**config.mk**
```make
export PLATFORM = asap7
export DESIGN_NAME = shift_sequencer_flat
export DESIGN_NICKNAME = d
export VERILOG_FILES = /design/src/rtl/shift_sequencer_pkg.sv /design/src/rtl/shift_sequencer_if.sv /design/src/rtl/shift_sequencer_counter.sv /design/src/rtl/shift_sequencer.sv /design/src/flat_wrapper.sv
export SDC_FILE = /design/constraint.sdc
export NUM_CORES = 1
export LEC_CHECK = 0
export ABC_CLOCK_PERIOD_IN_PS = 400
export BUFFER_PORTS_ARGS = -buffer_cell BUFx2_ASAP7_75t_R
export CAP_MARGIN = 20
export CORE_MARGIN = 2
export CORE_UTILIZATION = 52
export CORNER = WC
export CTS_CLUSTER_SIZE = 20
export DETAILED_ROUTE_END_ITERATION = 8
export GPL_TIMING_DRIVEN = 1
export PLACE_DENSITY = 0.77
export SYNTH_ARGS = -nofsm -noshare
export SYNTH_HDL_FRONTEND = slang
export SYNTH_SLANG_ARGS = --single-unit
```
**constraint.sdc**
```tcl
# times in ps, capacitances in fF
create_clock -name CLK -period 400 [get_ports CLK]
set_input_delay 80 -clock CLK [delete_from_list [all_inputs] [get_ports CLK]]
set_output_delay 80 -clock CLK [all_outputs]
set_load 1 [all_outputs]
```
**src/rtl/shift_sequencer_pkg.sv**
```systemverilog
// Shared types and constants for the multi-cycle shift sequencer.
// Holds the FSM state encoding, default sizes and ShiftALUMux select values.
package ShiftSeqPkg;

  localparam int WIDTH_DEF = 8;
  localparam int CNT_W_DEF = 3;

  localparam logic SEL_SOURCE1 = 1'b0;
  localparam logic SEL_SOURCE2 = 1'b1;

  typedef enum logic [1:0] {
    IDLE,
    RUN,
    DONE
  } state_t;

endpackage

```
**src/rtl/shift_sequencer_if.sv**
```systemverilog
// Decoder / ShiftALUMux / ALU side signals of the shift sequencer.
// The slave modport is the sequencer; master is the surrounding datapath.
interface shift_sequencer_if
  import ShiftSeqPkg::*;
#(
  parameter int WIDTH = WIDTH_DEF,
  parameter int CNT_W = CNT_W_DEF
) ();

  logic             Start;
  logic             Dir;
  logic [CNT_W-1:0] Amount;
  logic [WIDTH-1:0] MuxOut;
  logic [WIDTH-1:0] AluOut;
  logic             Shift;
  logic             ShiftDir;
  logic [WIDTH-1:0] SeqOperand;
  logic             Stall;
  logic             Done;
  logic             RegWrite;

  modport master (
    output Start, Dir, Amount, MuxOut, AluOut,
    input  Shift, ShiftDir, SeqOperand, Stall, Done, RegWrite
  );

  modport slave (
    input  Start, Dir, Amount, MuxOut, AluOut,
    output Shift, ShiftDir, SeqOperand, Stall, Done, RegWrite
  );

endinterface

```
**src/rtl/shift_sequencer_counter.sv**
```systemverilog
// Loadable down-counter tracking the remaining shift passes.
// Saturates at zero so it can never wrap back to the maximum count.
module ShiftSeqCounter #(
  parameter int CNT_W = 3
) (
  input  logic             clk,
  input  logic             rst_n,
  input  logic             load,
  input  logic             decrement,
  input  logic [CNT_W-1:0] load_value,
  output logic             is_one
);

  logic [CNT_W-1:0] count;

  always_ff @(posedge clk or negedge rst_n) begin
    if (!rst_n) begin
      count <= '0;
    end else if (load) begin
      count <= load_value;
    end else if (decrement && (count != '0)) begin
      count <= count - CNT_W'(1);
    end
  end

  assign is_one = (count == CNT_W'(1));

endmodule

```
**src/rtl/shift_sequencer.sv**
```systemverilog
// Multi-cycle N-bit logical shift controller driving the ShiftALUMux and ALU.
// Optional SHIFT_SEQ_EARLY_EXIT_EN: finish as soon as a pass produces zero.
module shift_sequencer
  import ShiftSeqPkg::*;
#(
  parameter int WIDTH = WIDTH_DEF,
  parameter int CNT_W = CNT_W_DEF
) (
  input logic             CLK,
  input logic             Reset_n,
  shift_sequencer_if.slave bus
);

  state_t           state, state_next;
  logic [WIDTH-1:0] seq_operand, seq_operand_next;
  logic             dir_reg, dir_reg_next;
  logic             cnt_load, cnt_dec, cnt_is_one;
  logic [CNT_W-1:0] cnt_value;
  logic             alu_zero;
  logic             shift_sel, shift_dir, stall, done_pulse;

`ifdef SHIFT_SEQ_EARLY_EXIT_EN
  assign alu_zero = (bus.AluOut == '0);
`else
  assign alu_zero = 1'b0;
`endif

  assign cnt_value = bus.Amount - CNT_W'(1);

  ShiftSeqCounter #(.CNT_W(CNT_W)) u_counter (
    .clk        (CLK),
    .rst_n      (Reset_n),
    .load       (cnt_load),
    .decrement  (cnt_dec),
    .load_value (cnt_value),
    .is_one     (cnt_is_one)
  );

  always_ff @(posedge CLK or negedge Reset_n) begin
    if (!Reset_n) begin
      state       <= IDLE;
      seq_operand <= '0;
      dir_reg     <= 1'b0;
    end else begin
      state       <= state_next;
      seq_operand <= seq_operand_next;
      dir_reg     <= dir_reg_next;
    end
  end

  // Pass 1 happens in the accepting IDLE cycle; RUN covers the remaining passes.
  always_comb begin
    state_next       = state;
    seq_operand_next = seq_operand;
    dir_reg_next     = dir_reg;
    cnt_load         = 1'b0;
    cnt_dec          = 1'b0;
    shift_sel        = SEL_SOURCE1;
    shift_dir        = bus.Dir;
    stall            = 1'b0;
    done_pulse       = 1'b0;
    case (state)
      IDLE: begin
        stall = bus.Start;
        if (bus.Start) begin
          if (bus.Amount == '0) begin
            seq_operand_next = bus.MuxOut;
            state_next       = DONE;
          end else begin
            seq_operand_next = bus.AluOut;
            if ((bus.Amount == CNT_W'(1)) || alu_zero) begin
              state_next = DONE;
            end else begin
              cnt_load     = 1'b1;
              dir_reg_next = bus.Dir;
              state_next   = RUN;
            end
          end
        end
      end
      RUN: begin
        shift_sel        = SEL_SOURCE2;
        stall            = 1'b1;
        shift_dir        = dir_reg;
        seq_operand_next = bus.AluOut;
        cnt_dec          = 1'b1;
        if (cnt_is_one || alu_zero) begin
          state_next = DONE;
        end
      end
      DONE: begin
        done_pulse = 1'b1;
        state_next = IDLE;
      end
      default: begin
        state_next = IDLE;
      end
    endcase
  end

  // Stall is masked by reset so every output except ShiftDir reads 0 while held in reset.
  assign bus.Shift      = shift_sel;
  assign bus.ShiftDir   = shift_dir;
  assign bus.SeqOperand = seq_operand;
  assign bus.Stall      = stall & Reset_n;
  assign bus.Done       = done_pulse;
  assign bus.RegWrite   = done_pulse;

endmodule

```
**src/flat_wrapper.sv**
```systemverilog
// flat-port wrapper written by rule: the top's interface ports become plain ports
module shift_sequencer_flat import ShiftSeqPkg::*;
#(
  parameter int WIDTH = WIDTH_DEF,
  parameter int CNT_W = CNT_W_DEF
)
  (CLK, Reset_n, bus_Start, bus_Dir, bus_Amount, bus_MuxOut, bus_AluOut, bus_Shift, bus_ShiftDir, bus_SeqOperand, bus_Stall, bus_Done, bus_RegWrite);
  shift_sequencer_if #(.WIDTH(WIDTH), .CNT_W(CNT_W)) bus_i ();
  input logic CLK;
  input logic Reset_n;
  input wire logic [$bits(bus_i.Start)-1:0] bus_Start;
  input wire logic [$bits(bus_i.Dir)-1:0] bus_Dir;
  input wire logic [$bits(bus_i.Amount)-1:0] bus_Amount;
  input wire logic [$bits(bus_i.MuxOut)-1:0] bus_MuxOut;
  input wire logic [$bits(bus_i.AluOut)-1:0] bus_AluOut;
  output wire logic [$bits(bus_i.Shift)-1:0] bus_Shift;
  output wire logic [$bits(bus_i.ShiftDir)-1:0] bus_ShiftDir;
  output wire logic [$bits(bus_i.SeqOperand)-1:0] bus_SeqOperand;
  output wire logic [$bits(bus_i.Stall)-1:0] bus_Stall;
  output wire logic [$bits(bus_i.Done)-1:0] bus_Done;
  output wire logic [$bits(bus_i.RegWrite)-1:0] bus_RegWrite;
  assign bus_i.Start = bus_Start;
  assign bus_i.Dir = bus_Dir;
  assign bus_i.Amount = bus_Amount;
  assign bus_i.MuxOut = bus_MuxOut;
  assign bus_i.AluOut = bus_AluOut;
  assign bus_Shift = bus_i.Shift;
  assign bus_ShiftDir = bus_i.ShiftDir;
  assign bus_SeqOperand = bus_i.SeqOperand;
  assign bus_Stall = bus_i.Stall;
  assign bus_Done = bus_i.Done;
  assign bus_RegWrite = bus_i.RegWrite;
  shift_sequencer #(.WIDTH(WIDTH), .CNT_W(CNT_W)) u_core (.CLK(CLK), .Reset_n(Reset_n), .bus(bus_i));
endmodule
```
==> results.rst, run 1 <==
.. list-table::
   :header-rows: 1

   * - Metric
     - Value
   * - Crit. End Element
     - primary output
   * - Standard-cell row count
     - 19
   * - Number of clock buffers inserted by TritonCTS
     - 3
   * - Length of the first detailed-routing pass in iterations
     - 2
   * - Flip-flop count of the largest register after layout
     - 8
   * - Largest net degree at the start of global routing
     - 21
   * - Most frequent cells in the layout
     - BUFx2_ASAP7_75t_R, INVx1_ASAP7_75t_R, DFFASRHQNx1_ASAP7_75t_R, TIEHIx1_ASAP7_75t_R
   * - Number of violations of the max-capacitance limit
     - 0
   * - Depth of the CTS H-tree
     - 1
   * - Internal power summed over all cells
     - 127.6 uW
   * - Via count of the first global-routing pass
     - 1214
   * - Peak supply drop
     - 5781 uV
   * - Power per cell area
     - 10290 mW/mm2
   * - Total routing usage reported by global routing
     - 4.728%
   * - Gate count after technology mapping
     - 113
   * - Routed via count
     - 1294
   * - RSZ-0062 raised after global routing
     - yes
   * - Startpoint of the worst-slack reg-to-reg timing path
     - u_core.state[1]
   * - Share of power burned in registers
     - 33.0%
   * - Outcome
     - finished clean
   * - Clock Path Buffers
     - 2
   * - Switching power of the nets
     - 80.53 uW
   * - Max Clock Freq
     - 2558 MHz
   * - Die Span X
     - 9.477 um
   * - R2R Setup Slk
     - 71 ps
   * - Final setup violating endpoints
     - 0
   * - Placed wire-length estimate
     - 276.7 um
   * - Clock sink count
     - 14
   * - Area added between synthesis and finish
     - 29.81%
   * - Count of pins over their slew limit
     - 0
   * - Combinational power share
     - 59.5%
   * - Detailed-route vias per instance
     - 6.251
   * - 1st-iter DRT viols
     - 64
   * - Cts-stage hold buffer count
     - 0
   * - Commonest non-fill, non-tap cell in the layout
     - BUFx2_ASAP7_75t_R
   * - Effective utilization at floorplan
     - 56.32%
   * - Highest routing layer actually used
     - M5
   * - Remaining number of nets flagged by the antenna check after routing
     - 0
   * - Layout cell share with drive strength beyond 1
     - 46.75%
   * - Worst Hold Class
     - in2async
   * - Die area
     - 89.81 um2
   * - Placeable Area
     - 27.70 um2
   * - Clock network fraction of design power
     - 7.5%
   * - Routed wl M4
     - 40 um
   * - Transition time at the pin with the least slew margin
     - 141.5 ps
   * - Post-route minimum period
     - 391.0 ps
   * - Number of unique standard cell types used by synthesis
     - 32
   * - M3 wire len
     - 166 um
   * - Critical path class
     - reg2out
   * - Arrival @ worst endpoint
     - 311 ps
   * - Final setup skew
     - 3.897 ps
   * - Worst Path Required
     - 320 ps
   * - Global route overflow
     - 0
   * - Average wire per standard cell
     - 1.744 um
   * - Sum of routed wire length over all layers
     - 361 um
   * - Sequential cell area fraction in the yosys report
     - 34.02%
   * - Fin crit share
     - 97.75%
   * - Number of input and output port buffers inserted
     - 35
   * - Fin Setup TNS
     - 0 ps
   * - Area of the mapped netlist
     - 15.60 um2
   * - Detailed-routing wirelength on M2
     - 125 um
   * - Post-detailed-route DRC marker count
     - 0
   * - Design Area, Final
     - 20.25 um2
   * - Yosys warns
     - 1
   * - Die height
     - 9.477 um
   * - Top-Level Pins
     - 36
   * - Gpl congestion
     - 0.5110
   * - Antenna Cells
     - 0
   * - Clk Tree Root Cell
     - BUFx2_ASAP7_75t_R
   * - Register clock-pin slew on the reported worst setup and hold paths
     - 36 ps
   * - Synthesized area per cell
     - 0.1381 um2
   * - Nets@finish
     - 194
   * - Wire length of the first global-routing pass
     - 554 um
   * - Tightest slew margin relative to the limit
     - 55.79%
   * - Worst r2r dst
     - u_core.u_counter.count[1]
   * - Largest fanout of any net on the critical path
     - 7
   * - Cell area reported after detailed placement
     - 19.06 um2
   * - Seq cells post-synth
     - 14
   * - Static leakage
     - 181.2 nW
   * - Clock network latency to the later pin of the worst-skew pair
     - 62 ps
   * - Switching portion of total power
     - 38.65%
   * - Sort of element at the start of the critical path
     - register
   * - Number of failing hold endpoints at the final stage
     - 0
   * - Worst reg-to-reg path cell count
     - 5
   * - CTS tree
     - built
cell families after synthesis:
kind of cell           synth area share [%]
buffers and inverters                 16.82
XOR/XNOR                              1.028
AO/OA/AOI/OAI                         29.07
other                                0.2804
flip-flops                            34.02
AND/OR/NAND/NOR                       18.79
Yosys cell counts:
library cell	number	area [um2]
AND2x4_ASAP7_75t_R	1	0.1458
AO32x1_ASAP7_75t_R	1	0.1166
AND2x2_ASAP7_75t_R	3	0.2624
XNOR2x2_ASAP7_75t_R	1	0.1604
TIEHIx1_ASAP7_75t_R	1	0.04374
AOI211x1_ASAP7_75t_R	1	0.1750
AND3x4_ASAP7_75t_R	1	0.2041
OR3x1_ASAP7_75t_R	2	0.1750
NOR3x2_ASAP7_75t_R	1	0.2916
OR2x2_ASAP7_75t_R	1	0.08748
BUFx6f_ASAP7_75t_R	2	0.2916
INVx2_ASAP7_75t_R	1	0.05832
INVx8_ASAP7_75t_R	1	0.1458
AOI221x1_ASAP7_75t_R	8	1.633
OA211x2_ASAP7_75t_R	9	1.050
BUFx2_ASAP7_75t_R	3	0.2187
BUFx12f_ASAP7_75t_R	1	0.2624
AND5x1_ASAP7_75t_R	9	1.050
BUFx5_ASAP7_75t_R	1	0.1166
AND4x1_ASAP7_75t_R	1	0.1021
AND3x1_ASAP7_75t_R	1	0.08748
OA21x2_ASAP7_75t_R	4	0.4082
INVx1_ASAP7_75t_R	29	1.268
NAND2x1_ASAP7_75t_R	2	0.1750
DFFASRHQNx1_ASAP7_75t_R	14	5.307
NAND3x1_ASAP7_75t_R	1	0.1604
OA31x2_ASAP7_75t_R	3	0.6561
AO21x1_ASAP7_75t_R	3	0.2624
OR4x1_ASAP7_75t_R	1	0.1021
BUFx3_ASAP7_75t_R	3	0.2624
OAI21x1_ASAP7_75t_R	2	0.2333
NOR2x1_ASAP7_75t_R	1	0.08748
power groups by stage:
| stage | logic (mW) | registers [mW] | clock network (mW) |
|---|---|---|---|
| floorplan | 0.0925 | 0.0685 | 0 |
| global route | 0.130 | 0.0696 | 0.0173 |
| global placement | 0.108 | 0.0685 | 0 |
| CTS | 0.112 | 0.0683 | 0.0159 |
| finish | 0.124 | 0.0687 | 0.0157 |
| detailed placement | 0.110 | 0.0688 | 0 |
worst max-delay path by stage:
stage               startpoint           end  slack (ps)
6_report       u_core.state[0]      bus_Done           9
5_1_grt        u_core.state[0]  bus_ShiftDir          -3
4_1_cts        u_core.state[1]  bus_ShiftDir          -4
3_5_place_dp   u_core.state[1]     bus_Stall          61
3_3_place_gp   u_core.state[1]  bus_ShiftDir          64
2_1_floorplan  u_core.state[1]     bus_Stall          46
stage by stage:
| step | utilization, % | hold slack [ps] | std cells | setup WS [ps] | total power, mW |
|---|---|---|---|---|---|
| 2_1_floorplan | - | 51.75 | 126 | 46.11 | 0.1610 |
| 3_3_place_gp | 68.79 | 95.75 | 194 | 64.07 | 0.1769 |
| 3_5_place_dp | 68.79 | 96.38 | 194 | 61.01 | 0.1787 |
| 4_1_cts | 69.89 | 45.91 | 197 | -4.007 | 0.1962 |
| 5_1_grt | 73.11 | 46.04 | 207 | -3.310 | 0.2173 |
| 6_report | 73.11 | 44.72 | 207 | 8.993 | 0.2083 |
critical path, cell delays in order (launching register included):
cell,delay (ps)
DFFASRHQNx1_ASAP7_75t_R,104
BUFx6f_ASAP7_75t_R,43
BUFx3_ASAP7_75t_R,37
AND2x2_ASAP7_75t_R,34
BUFx2_ASAP7_75t_R,31
cell type report:
cell class | instances | area (um2)
inverter | 31 | 1.473
tie | 14 | 0.6124
multi-input combinational | 57 | 7.625
timing repair buffer | 50 | 3.907
tap | 38 | 1.108
fill | 141 | 7.450
sequential | 14 | 5.307
clock buffer | 3 | 0.2187
metal layers:
layer | global-route usage (%) | vias to the layer above
M1 | - | 493
M2 | 9.442 | 679
M3 | 8.959 | 95
M4 | 2.280 | 27
M5 | 2.539 | 0
M6 | 0 | 0
M7 | 0 | -
timing repair:
action	4_1_cts	5_1_grt
resized for setup	5	5
cloned	0	0
pin swaps	0	2
setup endpoints to repair	2	2
setup buffers	0	10
No activity file was read; power rests on OpenSTA's default activity.
==> run 2: changes to the inputs <==
Settings changed: ABC_CLOCK_PERIOD_IN_PS 400 to 410, REMOVE_ABC_BUFFERS from default to 1.
Clock period 400 ps to 410 ps, I/O delays scaled along.
==> results.rst, run 2 (synthesis results as in run 1) <==
.. list-table::
   :header-rows: 1

   * - Metric
     - Value
   * - Outcome
     - finished clean
   * - Largest net degree at the start of global routing
     - 21 (unchanged)
   * - M3 wire len
     - 167 um (+0.60%)
   * - Utilization after layout
     - 73.05% (about the same)
   * - Number of violations of the max-capacitance limit
     - 0 (unchanged)
   * - Clock network fraction of design power
     - 10.9% (+3.4 points)
   * - Switching portion of total power
     - 38.06% (-0.60 points)
   * - R2R Setup Slk
     - 83 ps (+12 ps)
   * - Final setup violating endpoints
     - 0 (unchanged)
   * - Sort of element at the start of the critical path
     - register
   * - Filler instances
     - 129 (-8.5%)
   * - Detailed-routing wirelength on M2
     - 134 um (+7.2%)
   * - Commonest non-fill, non-tap cell in the layout
     - BUFx2_ASAP7_75t_R
   * - Share of power burned in registers
     - 31.8% (-1.2 points)
   * - Beginning of the critical path
     - u_core.state[1]
   * - Worst Hold Class
     - in2async
   * - Detailed-route vias per instance
     - 5.971 (-4.5%)
   * - Worst r2r dst
     - u_core.u_counter.count[2]
   * - Critical path class
     - reg2out
   * - Fin Setup TNS
     - 0 ps (unchanged)
   * - Total routing usage reported by global routing
     - 4.908% (+0.18 points)
   * - Internal power summed over all cells
     - 129.3 uW (+1.3%)
   * - Fin crit share
     - 97.75%
   * - Max Clock Freq
     - 2495 MHz
   * - Remaining number of nets flagged by the antenna check after routing
     - 0 (unchanged)
   * - Routed via count
     - 1236 (-4.5%)
   * - Via count of the first global-routing pass
     - 1142 (-5.9%)
   * - Switching power of the nets
     - 79.54 uW (-1.2%)
   * - Clock network latency to the later pin of the worst-skew pair
     - 64 ps (+2 ps)
   * - CTS tree
     - built
   * - Peak supply drop
     - 5412 uV (-6.4%)
   * - Static leakage
     - 178.7 nW (-1.4%)
   * - Number of non-filler instances in the completed layout
     - 207 (unchanged)
   * - Register clock-pin slew on the reported worst setup and hold paths
     - 41 ps (+5 ps)
   * - Number of clock buffers inserted by TritonCTS
     - 3 (unchanged)
   * - Transition time at the pin with the least slew margin
     - 140.7 ps (-0.7743 ps)
   * - Placed cell count
     - 193 (-0.52%)
   * - Antenna Cells
     - 0 (unchanged)
   * - Count of pins over their slew limit
     - 0 (unchanged)
   * - Die Span X
     - 9.477 um (unchanged)
   * - RSZ-0062 raised after global routing
     - no
   * - Worst reg-to-reg path cell count
     - 5 (unchanged)
   * - Routed wl M4
     - 39 um (-2.5%)
   * - Worst hold slack across all endpoints
     - 51.55 ps (+6.830 ps)
   * - Final setup skew
     - 5.284 ps (+1.387 ps)
   * - Post-detailed-route DRC marker count
     - 0 (unchanged)
   * - Depth of the CTS H-tree
     - 1 (unchanged)
   * - Clock Path Buffers
     - 2 (unchanged)
   * - Placed wire-length estimate
     - 283.4 um (+2.4%)
   * - Number of input and output port buffers inserted
     - 35 (unchanged)
   * - Sum of routed wire length over all layers
     - 365 um (+1.1%)
   * - Length of the first detailed-routing pass in iterations
     - 3 (+1)
   * - Placeable Area
     - 27.70 um2 (unchanged)
   * - Effective utilization at floorplan
     - 56.32% (unchanged)
   * - 1st-iter DRT viols
     - 12 (-81%)
   * - Die area
     - 89.81 um2 (unchanged)
   * - Total design power
     - 209.0 uW (+0.32%)
   * - Top-Level Pins
     - 36 (unchanged)
   * - Standard-cell row count
     - 19 (unchanged)
   * - Flip-flop count of the largest register after layout
     - 8 (unchanged)
   * - Global route overflow
     - 0 (unchanged)
   * - Most frequent cells in the layout
     - BUFx2_ASAP7_75t_R, INVx1_ASAP7_75t_R, DFFASRHQNx1_ASAP7_75t_R, TIEHIx1_ASAP7_75t_R
   * - Arrival @ worst endpoint
     - 319 ps (+8 ps)
   * - Clock sink count
     - 14 (unchanged)
   * - Wire length of the first global-routing pass
     - 558 um (+0.72%)
   * - Average wire per standard cell
     - 1.763 um (+1.1%)
   * - Cts-stage hold buffer count
     - 0 (unchanged)
   * - Combinational power share
     - 57.4% (-2.1 points)
   * - Largest fanout of any net on the critical path
     - 15 (+8)
   * - Layout cell share with drive strength beyond 1
     - 46.75% (unchanged)
   * - Gpl congestion
     - 0.5028 (-1.6%)
   * - Crit. End Element
     - primary output
   * - Die height
     - 9.477 um (unchanged)
   * - Tightest slew margin relative to the limit
     - 56.03% (+0.24 points)
   * - Power per cell area
     - 10330 mW/mm2 (+0.39%)
   * - Number of failing hold endpoints at the final stage
     - 0 (unchanged)
   * - Post-route minimum period
     - 400.8 ps
   * - Worst Path Required
     - 328 ps (+8 ps)
   * - Clk Tree Root Cell
     - BUFx2_ASAP7_75t_R
   * - Startpoint of the worst-slack reg-to-reg timing path
     - u_core.state[0]
   * - Nets@finish
     - 193 (-0.52%)
   * - Area added between synthesis and finish
     - 29.72% (about the same)
[run 2: cell types whose count changed in the layout (fill, tap and decap cells not counted)]
cell,change
BUFx8_ASAP7_75t_R,+1
BUFx6f_ASAP7_75t_R,-2
BUFx3_ASAP7_75t_R,-2
INVx3_ASAP7_75t_R,+1
INVx2_ASAP7_75t_R,-1
BUFx4f_ASAP7_75t_R,+1
BUFx2_ASAP7_75t_R,+2
[run 2: worst max path at each step]
stage	cells past startpoint	endpoint	slack, ps
floorplan	3	bus_ShiftDir	19
global route	4	bus_ShiftDir	0.4
CTS	5	bus_ShiftDir	0.8
finish	4	bus_ShiftDir	9
global placement	5	bus_ShiftDir	60
detailed placement	5	bus_ShiftDir	60
[run 2: critical path, cell delays in order, from the launching register on]
cell and delay (ps):
DFFASRHQNx1_ASAP7_75t_R 104, BUFx4f_ASAP7_75t_R 50, AND2x4_ASAP7_75t_R 38, AO21x1_ASAP7_75t_R 30, BUFx2_ASAP7_75t_R 30
[run 2: metal layers]
metal  global-route usage, %  share of wire [%]
M2                     10.35                 37
M3                     9.338                 46
M4                     2.189                 11
M5                     2.124                6.6
M6                         0                  0
M7                         0                  0
[run 2: final cells by class]
type | count | area [um2] | area share, %
timing repair buffer | 49 | 3.703 | 18.30
multi-input combinational | 57 | 7.625 | 37.68
tie | 14 | 0.6124 | 3.026
clock buffer | 4 | 0.3937 | 1.945
tap | 38 | 1.108 | 5.476
sequential | 14 | 5.307 | 26.22
inverter | 31 | 1.487 | 7.349
[run 2: power by group through the flow]
stage	clock network (mW)	logic, mW	registers [mW]
after floorplan	0	0.0667	0.0752
after CTS	0.0230	0.110	0.0662
after global routing	0.0240	0.126	0.0673
final	0.0227	0.120	0.0664
after detailed placement	0	0.106	0.0684
after global placement	0	0.105	0.0679
[run 2: what timing repair did]
| action | in CTS | in global routing |
|---|---|---|
| endpoints found under the setup margin | 2 | 2 |
| gates resized for setup | 0 | 2 |
| setup buffers | 2 | 8 |
[run 2: through the flow]
step / instance area, um2 / worst slack (ps)
global placement: 19.06 / 59.80
global route: 20.24 / 0.3610
finish: 20.24 / 9.216
detailed placement: 19.06 / 59.82
floorplan: 15.02 / 19.23
CTS: 19.61 / 0.8287
==> run 3: changes to the inputs <==
Settings changed: PLACE_DENSITY 0.77 to 0.81.
==> results.rst, run 3 (synthesis results as in run 1) <==
.. list-table::
   :header-rows: 1

   * - Metric
     - Value
   * - Nets@finish
     - 186 (-3.6%)
   * - Crit. End Element
     - primary output
   * - Gpl congestion
     - 0.5127 (+2.0%)
   * - Startpoint of the worst-slack reg-to-reg timing path
     - u_core.state[0]
   * - Depth of the CTS H-tree
     - 1 (unchanged)
   * - Sort of element at the start of the critical path
     - register
   * - Critical path class
     - reg2out
   * - Max Clock Freq
     - 2505 MHz (+0.40%)
   * - Final setup violating endpoints
     - 0 (unchanged)
   * - Die height
     - 9.477 um (unchanged)
   * - Number of non-filler instances in the completed layout
     - 199 (-3.9%)
   * - Largest net degree at the start of global routing
     - 21 (unchanged)
   * - Register clock-pin slew on the reported worst setup and hold paths
     - 35 ps (-6 ps)
   * - 1st-iter DRT viols
     - 39 (+27)
   * - Setup slack after placement
     - 59.49 ps (-0.3314 ps)
   * - Die area
     - 89.81 um2 (unchanged)
   * - Arrival @ worst endpoint
     - 317 ps (-2 ps)
   * - Antenna Cells
     - 0 (unchanged)
   * - R2R Setup Slk
     - 97 ps (+14 ps)
   * - Final critical-path setup slack
     - 10.83 ps (+1.609 ps)
   * - Power per cell area
     - 9848 mW/mm2 (-4.6%)
   * - Number of input and output port buffers inserted
     - 35 (unchanged)
   * - Flip-flop count of the largest register after layout
     - 8 (unchanged)
   * - Top-Level Pins
     - 36 (unchanged)
   * - Total design power
     - 192.1 uW (-8.1%)
   * - Clock Path Buffers
     - 2 (unchanged)
   * - Commonest non-fill, non-tap cell in the layout
     - BUFx2_ASAP7_75t_R
   * - Via count of the first global-routing pass
     - 1158 (+1.4%)
   * - Peak supply drop
     - 5689 uV (+5.1%)
   * - Wire length of the first global-routing pass
     - 528 um (-5.4%)
   * - Count of pins over their slew limit
     - 0 (unchanged)
   * - Clock network latency to the later pin of the worst-skew pair
     - 62 ps (-2 ps)
   * - Detailed-route vias per instance
     - 6.111 (+2.3%)
   * - Outcome
     - finished clean
   * - Total routing usage reported by global routing
     - 4.610% (-0.30 points)
   * - Design Area, Final
     - 19.51 um2 (-3.6%)
   * - Tightest slew margin relative to the limit
     - 56.76% (+0.73 points)
   * - Worst Path Required
     - 328 ps (about the same)
   * - Effective utilization at floorplan
     - 56.32% (unchanged)
   * - Maximum cell stage delay along the critical path
     - 100 ps (-4 ps)
   * - Worst reg-to-reg path cell count
     - 5 (unchanged)
   * - Crit path cell chain
     - BUFx3 -> AND2x4 -> AO21x1 -> BUFx2
   * - Placed cell count
     - 194 (+0.52%)
   * - CTS tree
     - built
   * - Cell area reported after detailed placement
     - 19.04 um2 (about the same)
   * - Remaining number of nets flagged by the antenna check after routing
     - 0 (unchanged)
   * - Storage element area
     - 5.307 um2 (unchanged)
   * - Worst hold slack across all endpoints
     - 48.52 ps (-3.030 ps)
   * - Final setup skew
     - 4.396 ps (-0.8885 ps)
   * - Static leakage
     - 167.4 nW (-6.3%)
   * - Sum of routed wire length over all layers
     - 338 um (-7.4%)
   * - Largest fanout of any net on the critical path
     - 14 (-1)
   * - Die Span X
     - 9.477 um (unchanged)
   * - Length of the first detailed-routing pass in iterations
     - 2 (-1)
   * - Worst r2r dst
     - u_core.u_counter.count[0]
   * - Worst Hold Class
     - in2async
   * - RSZ-0062 raised after global routing
     - no
   * - Routed via count
     - 1216 (-1.6%)
   * - Post-route minimum period
     - 399.2 ps (-1.609 ps)
   * - Placed wire-length estimate
     - 276 um (-2.6%)
   * - Standard-cell row count
     - 19 (unchanged)
   * - Global route overflow
     - 0 (unchanged)
   * - Fin crit share
     - 97.36% (-0.39 points)
   * - Utilization after layout
     - 70.42% (-2.6 points)
   * - Most frequent cells in the layout
     - BUFx2_ASAP7_75t_R, INVx1_ASAP7_75t_R, DFFASRHQNx1_ASAP7_75t_R, TIEHIx1_ASAP7_75t_R
   * - Area added between synthesis and finish
     - 25.04%
   * - Clock sink count
     - 14 (unchanged)
   * - Number of violations of the max-capacitance limit
     - 0 (unchanged)
   * - Fin Setup TNS
     - 0 ps (unchanged)
   * - Average wire per standard cell
     - 1.698 um (-3.7%)
   * - Layout cell share with drive strength beyond 1
     - 44.10% (-2.6 points)
   * - Footprint of the multi-input gates
     - 7.625 um2 (unchanged)
   * - Slowest-stage cell, CP
     - DFFASRHQNx1_ASAP7_75t_R
   * - Placeable Area
     - 27.70 um2 (unchanged)
   * - Number of clock buffers inserted by TritonCTS
     - 3 (unchanged)
   * - Filler instances
     - 149 (+16%)
   * - Post-detailed-route DRC marker count
     - 0 (unchanged)
   * - Clk Tree Root Cell
     - BUFx2_ASAP7_75t_R
   * - Number of failing hold endpoints at the final stage
     - 0 (unchanged)
   * - Transition time at the pin with the least slew margin
     - 138.4 ps (-2.321 ps)
run 3: changes by cell type in the layout (fill, tap and decap cells not counted):
| cell | previous run | this run |
|---|---|---|
| BUFx2_ASAP7_75t_R | 49 | 42 |
| BUFx3_ASAP7_75t_R | 1 | 2 |
| BUFx4f_ASAP7_75t_R | 1 | 0 |
| BUFx8_ASAP7_75t_R | 1 | 0 |
| INVx2_ASAP7_75t_R | 0 | 1 |
| INVx3_ASAP7_75t_R | 1 | 0 |
run 3: area by class of cell:
class                      instances  share of cell area, %
sequential                        14                  27.20
tap                               38                  5.680
inverter                          31                  7.549
timing repair buffer              42                  16.22
multi-input combinational         57                  39.09
clock buffer                       3                  1.121
tie                               14                  3.139
run 3: critical path, delay by kind of cell (launching register included):
family / cells / cell delay, ps
buf+inv: 2 / 84
compound gates: 1 / 30
simple gates: 1 / 40
flops: 1 / 100
run 3: repair_timing:
| action | CTS | global route |
|---|---|---|
| endpoints found under the setup margin | 4 | 0 |
| gates resized for setup | 1 | 0 |
| hold buffers | 0 | 0 |
| setup buffers | 2 | 0 |
run 3: worst max-delay path by stage:
stage	from	end	slack (ps)	cells after the start
floorplan	u_core.state[1]	bus_ShiftDir	19	3
global placement	u_core.state[1]	bus_ShiftDir	62	4
global route	u_core.state[1]	bus_ShiftDir	0.2	4
finish	u_core.state[1]	bus_ShiftDir	11	4
CTS	u_core.state[1]	bus_ShiftDir	11	4
detailed placement	u_core.state[1]	bus_Stall	59	3
run 3: layer usage:
layer | up-vias | wire, um | track usage [%]
M7 | - | 0 | 0
M6 | 0 | 0 | 0
M5 | 0 | 23 | 2.078
M4 | 24 | 30 | 2.599
M3 | 72 | 160 | 8.890
M2 | 643 | 124 | 9.036
M1 | 477 | - | -
run 3: where the power goes:
part           switching [mW]  leakage [nW]  internal (mW)
logic                  0.0556           130         0.0555
clock network         0.00924          2.83        0.00588
registers              0.0106          35.0         0.0552
total                  0.0755           167          0.116
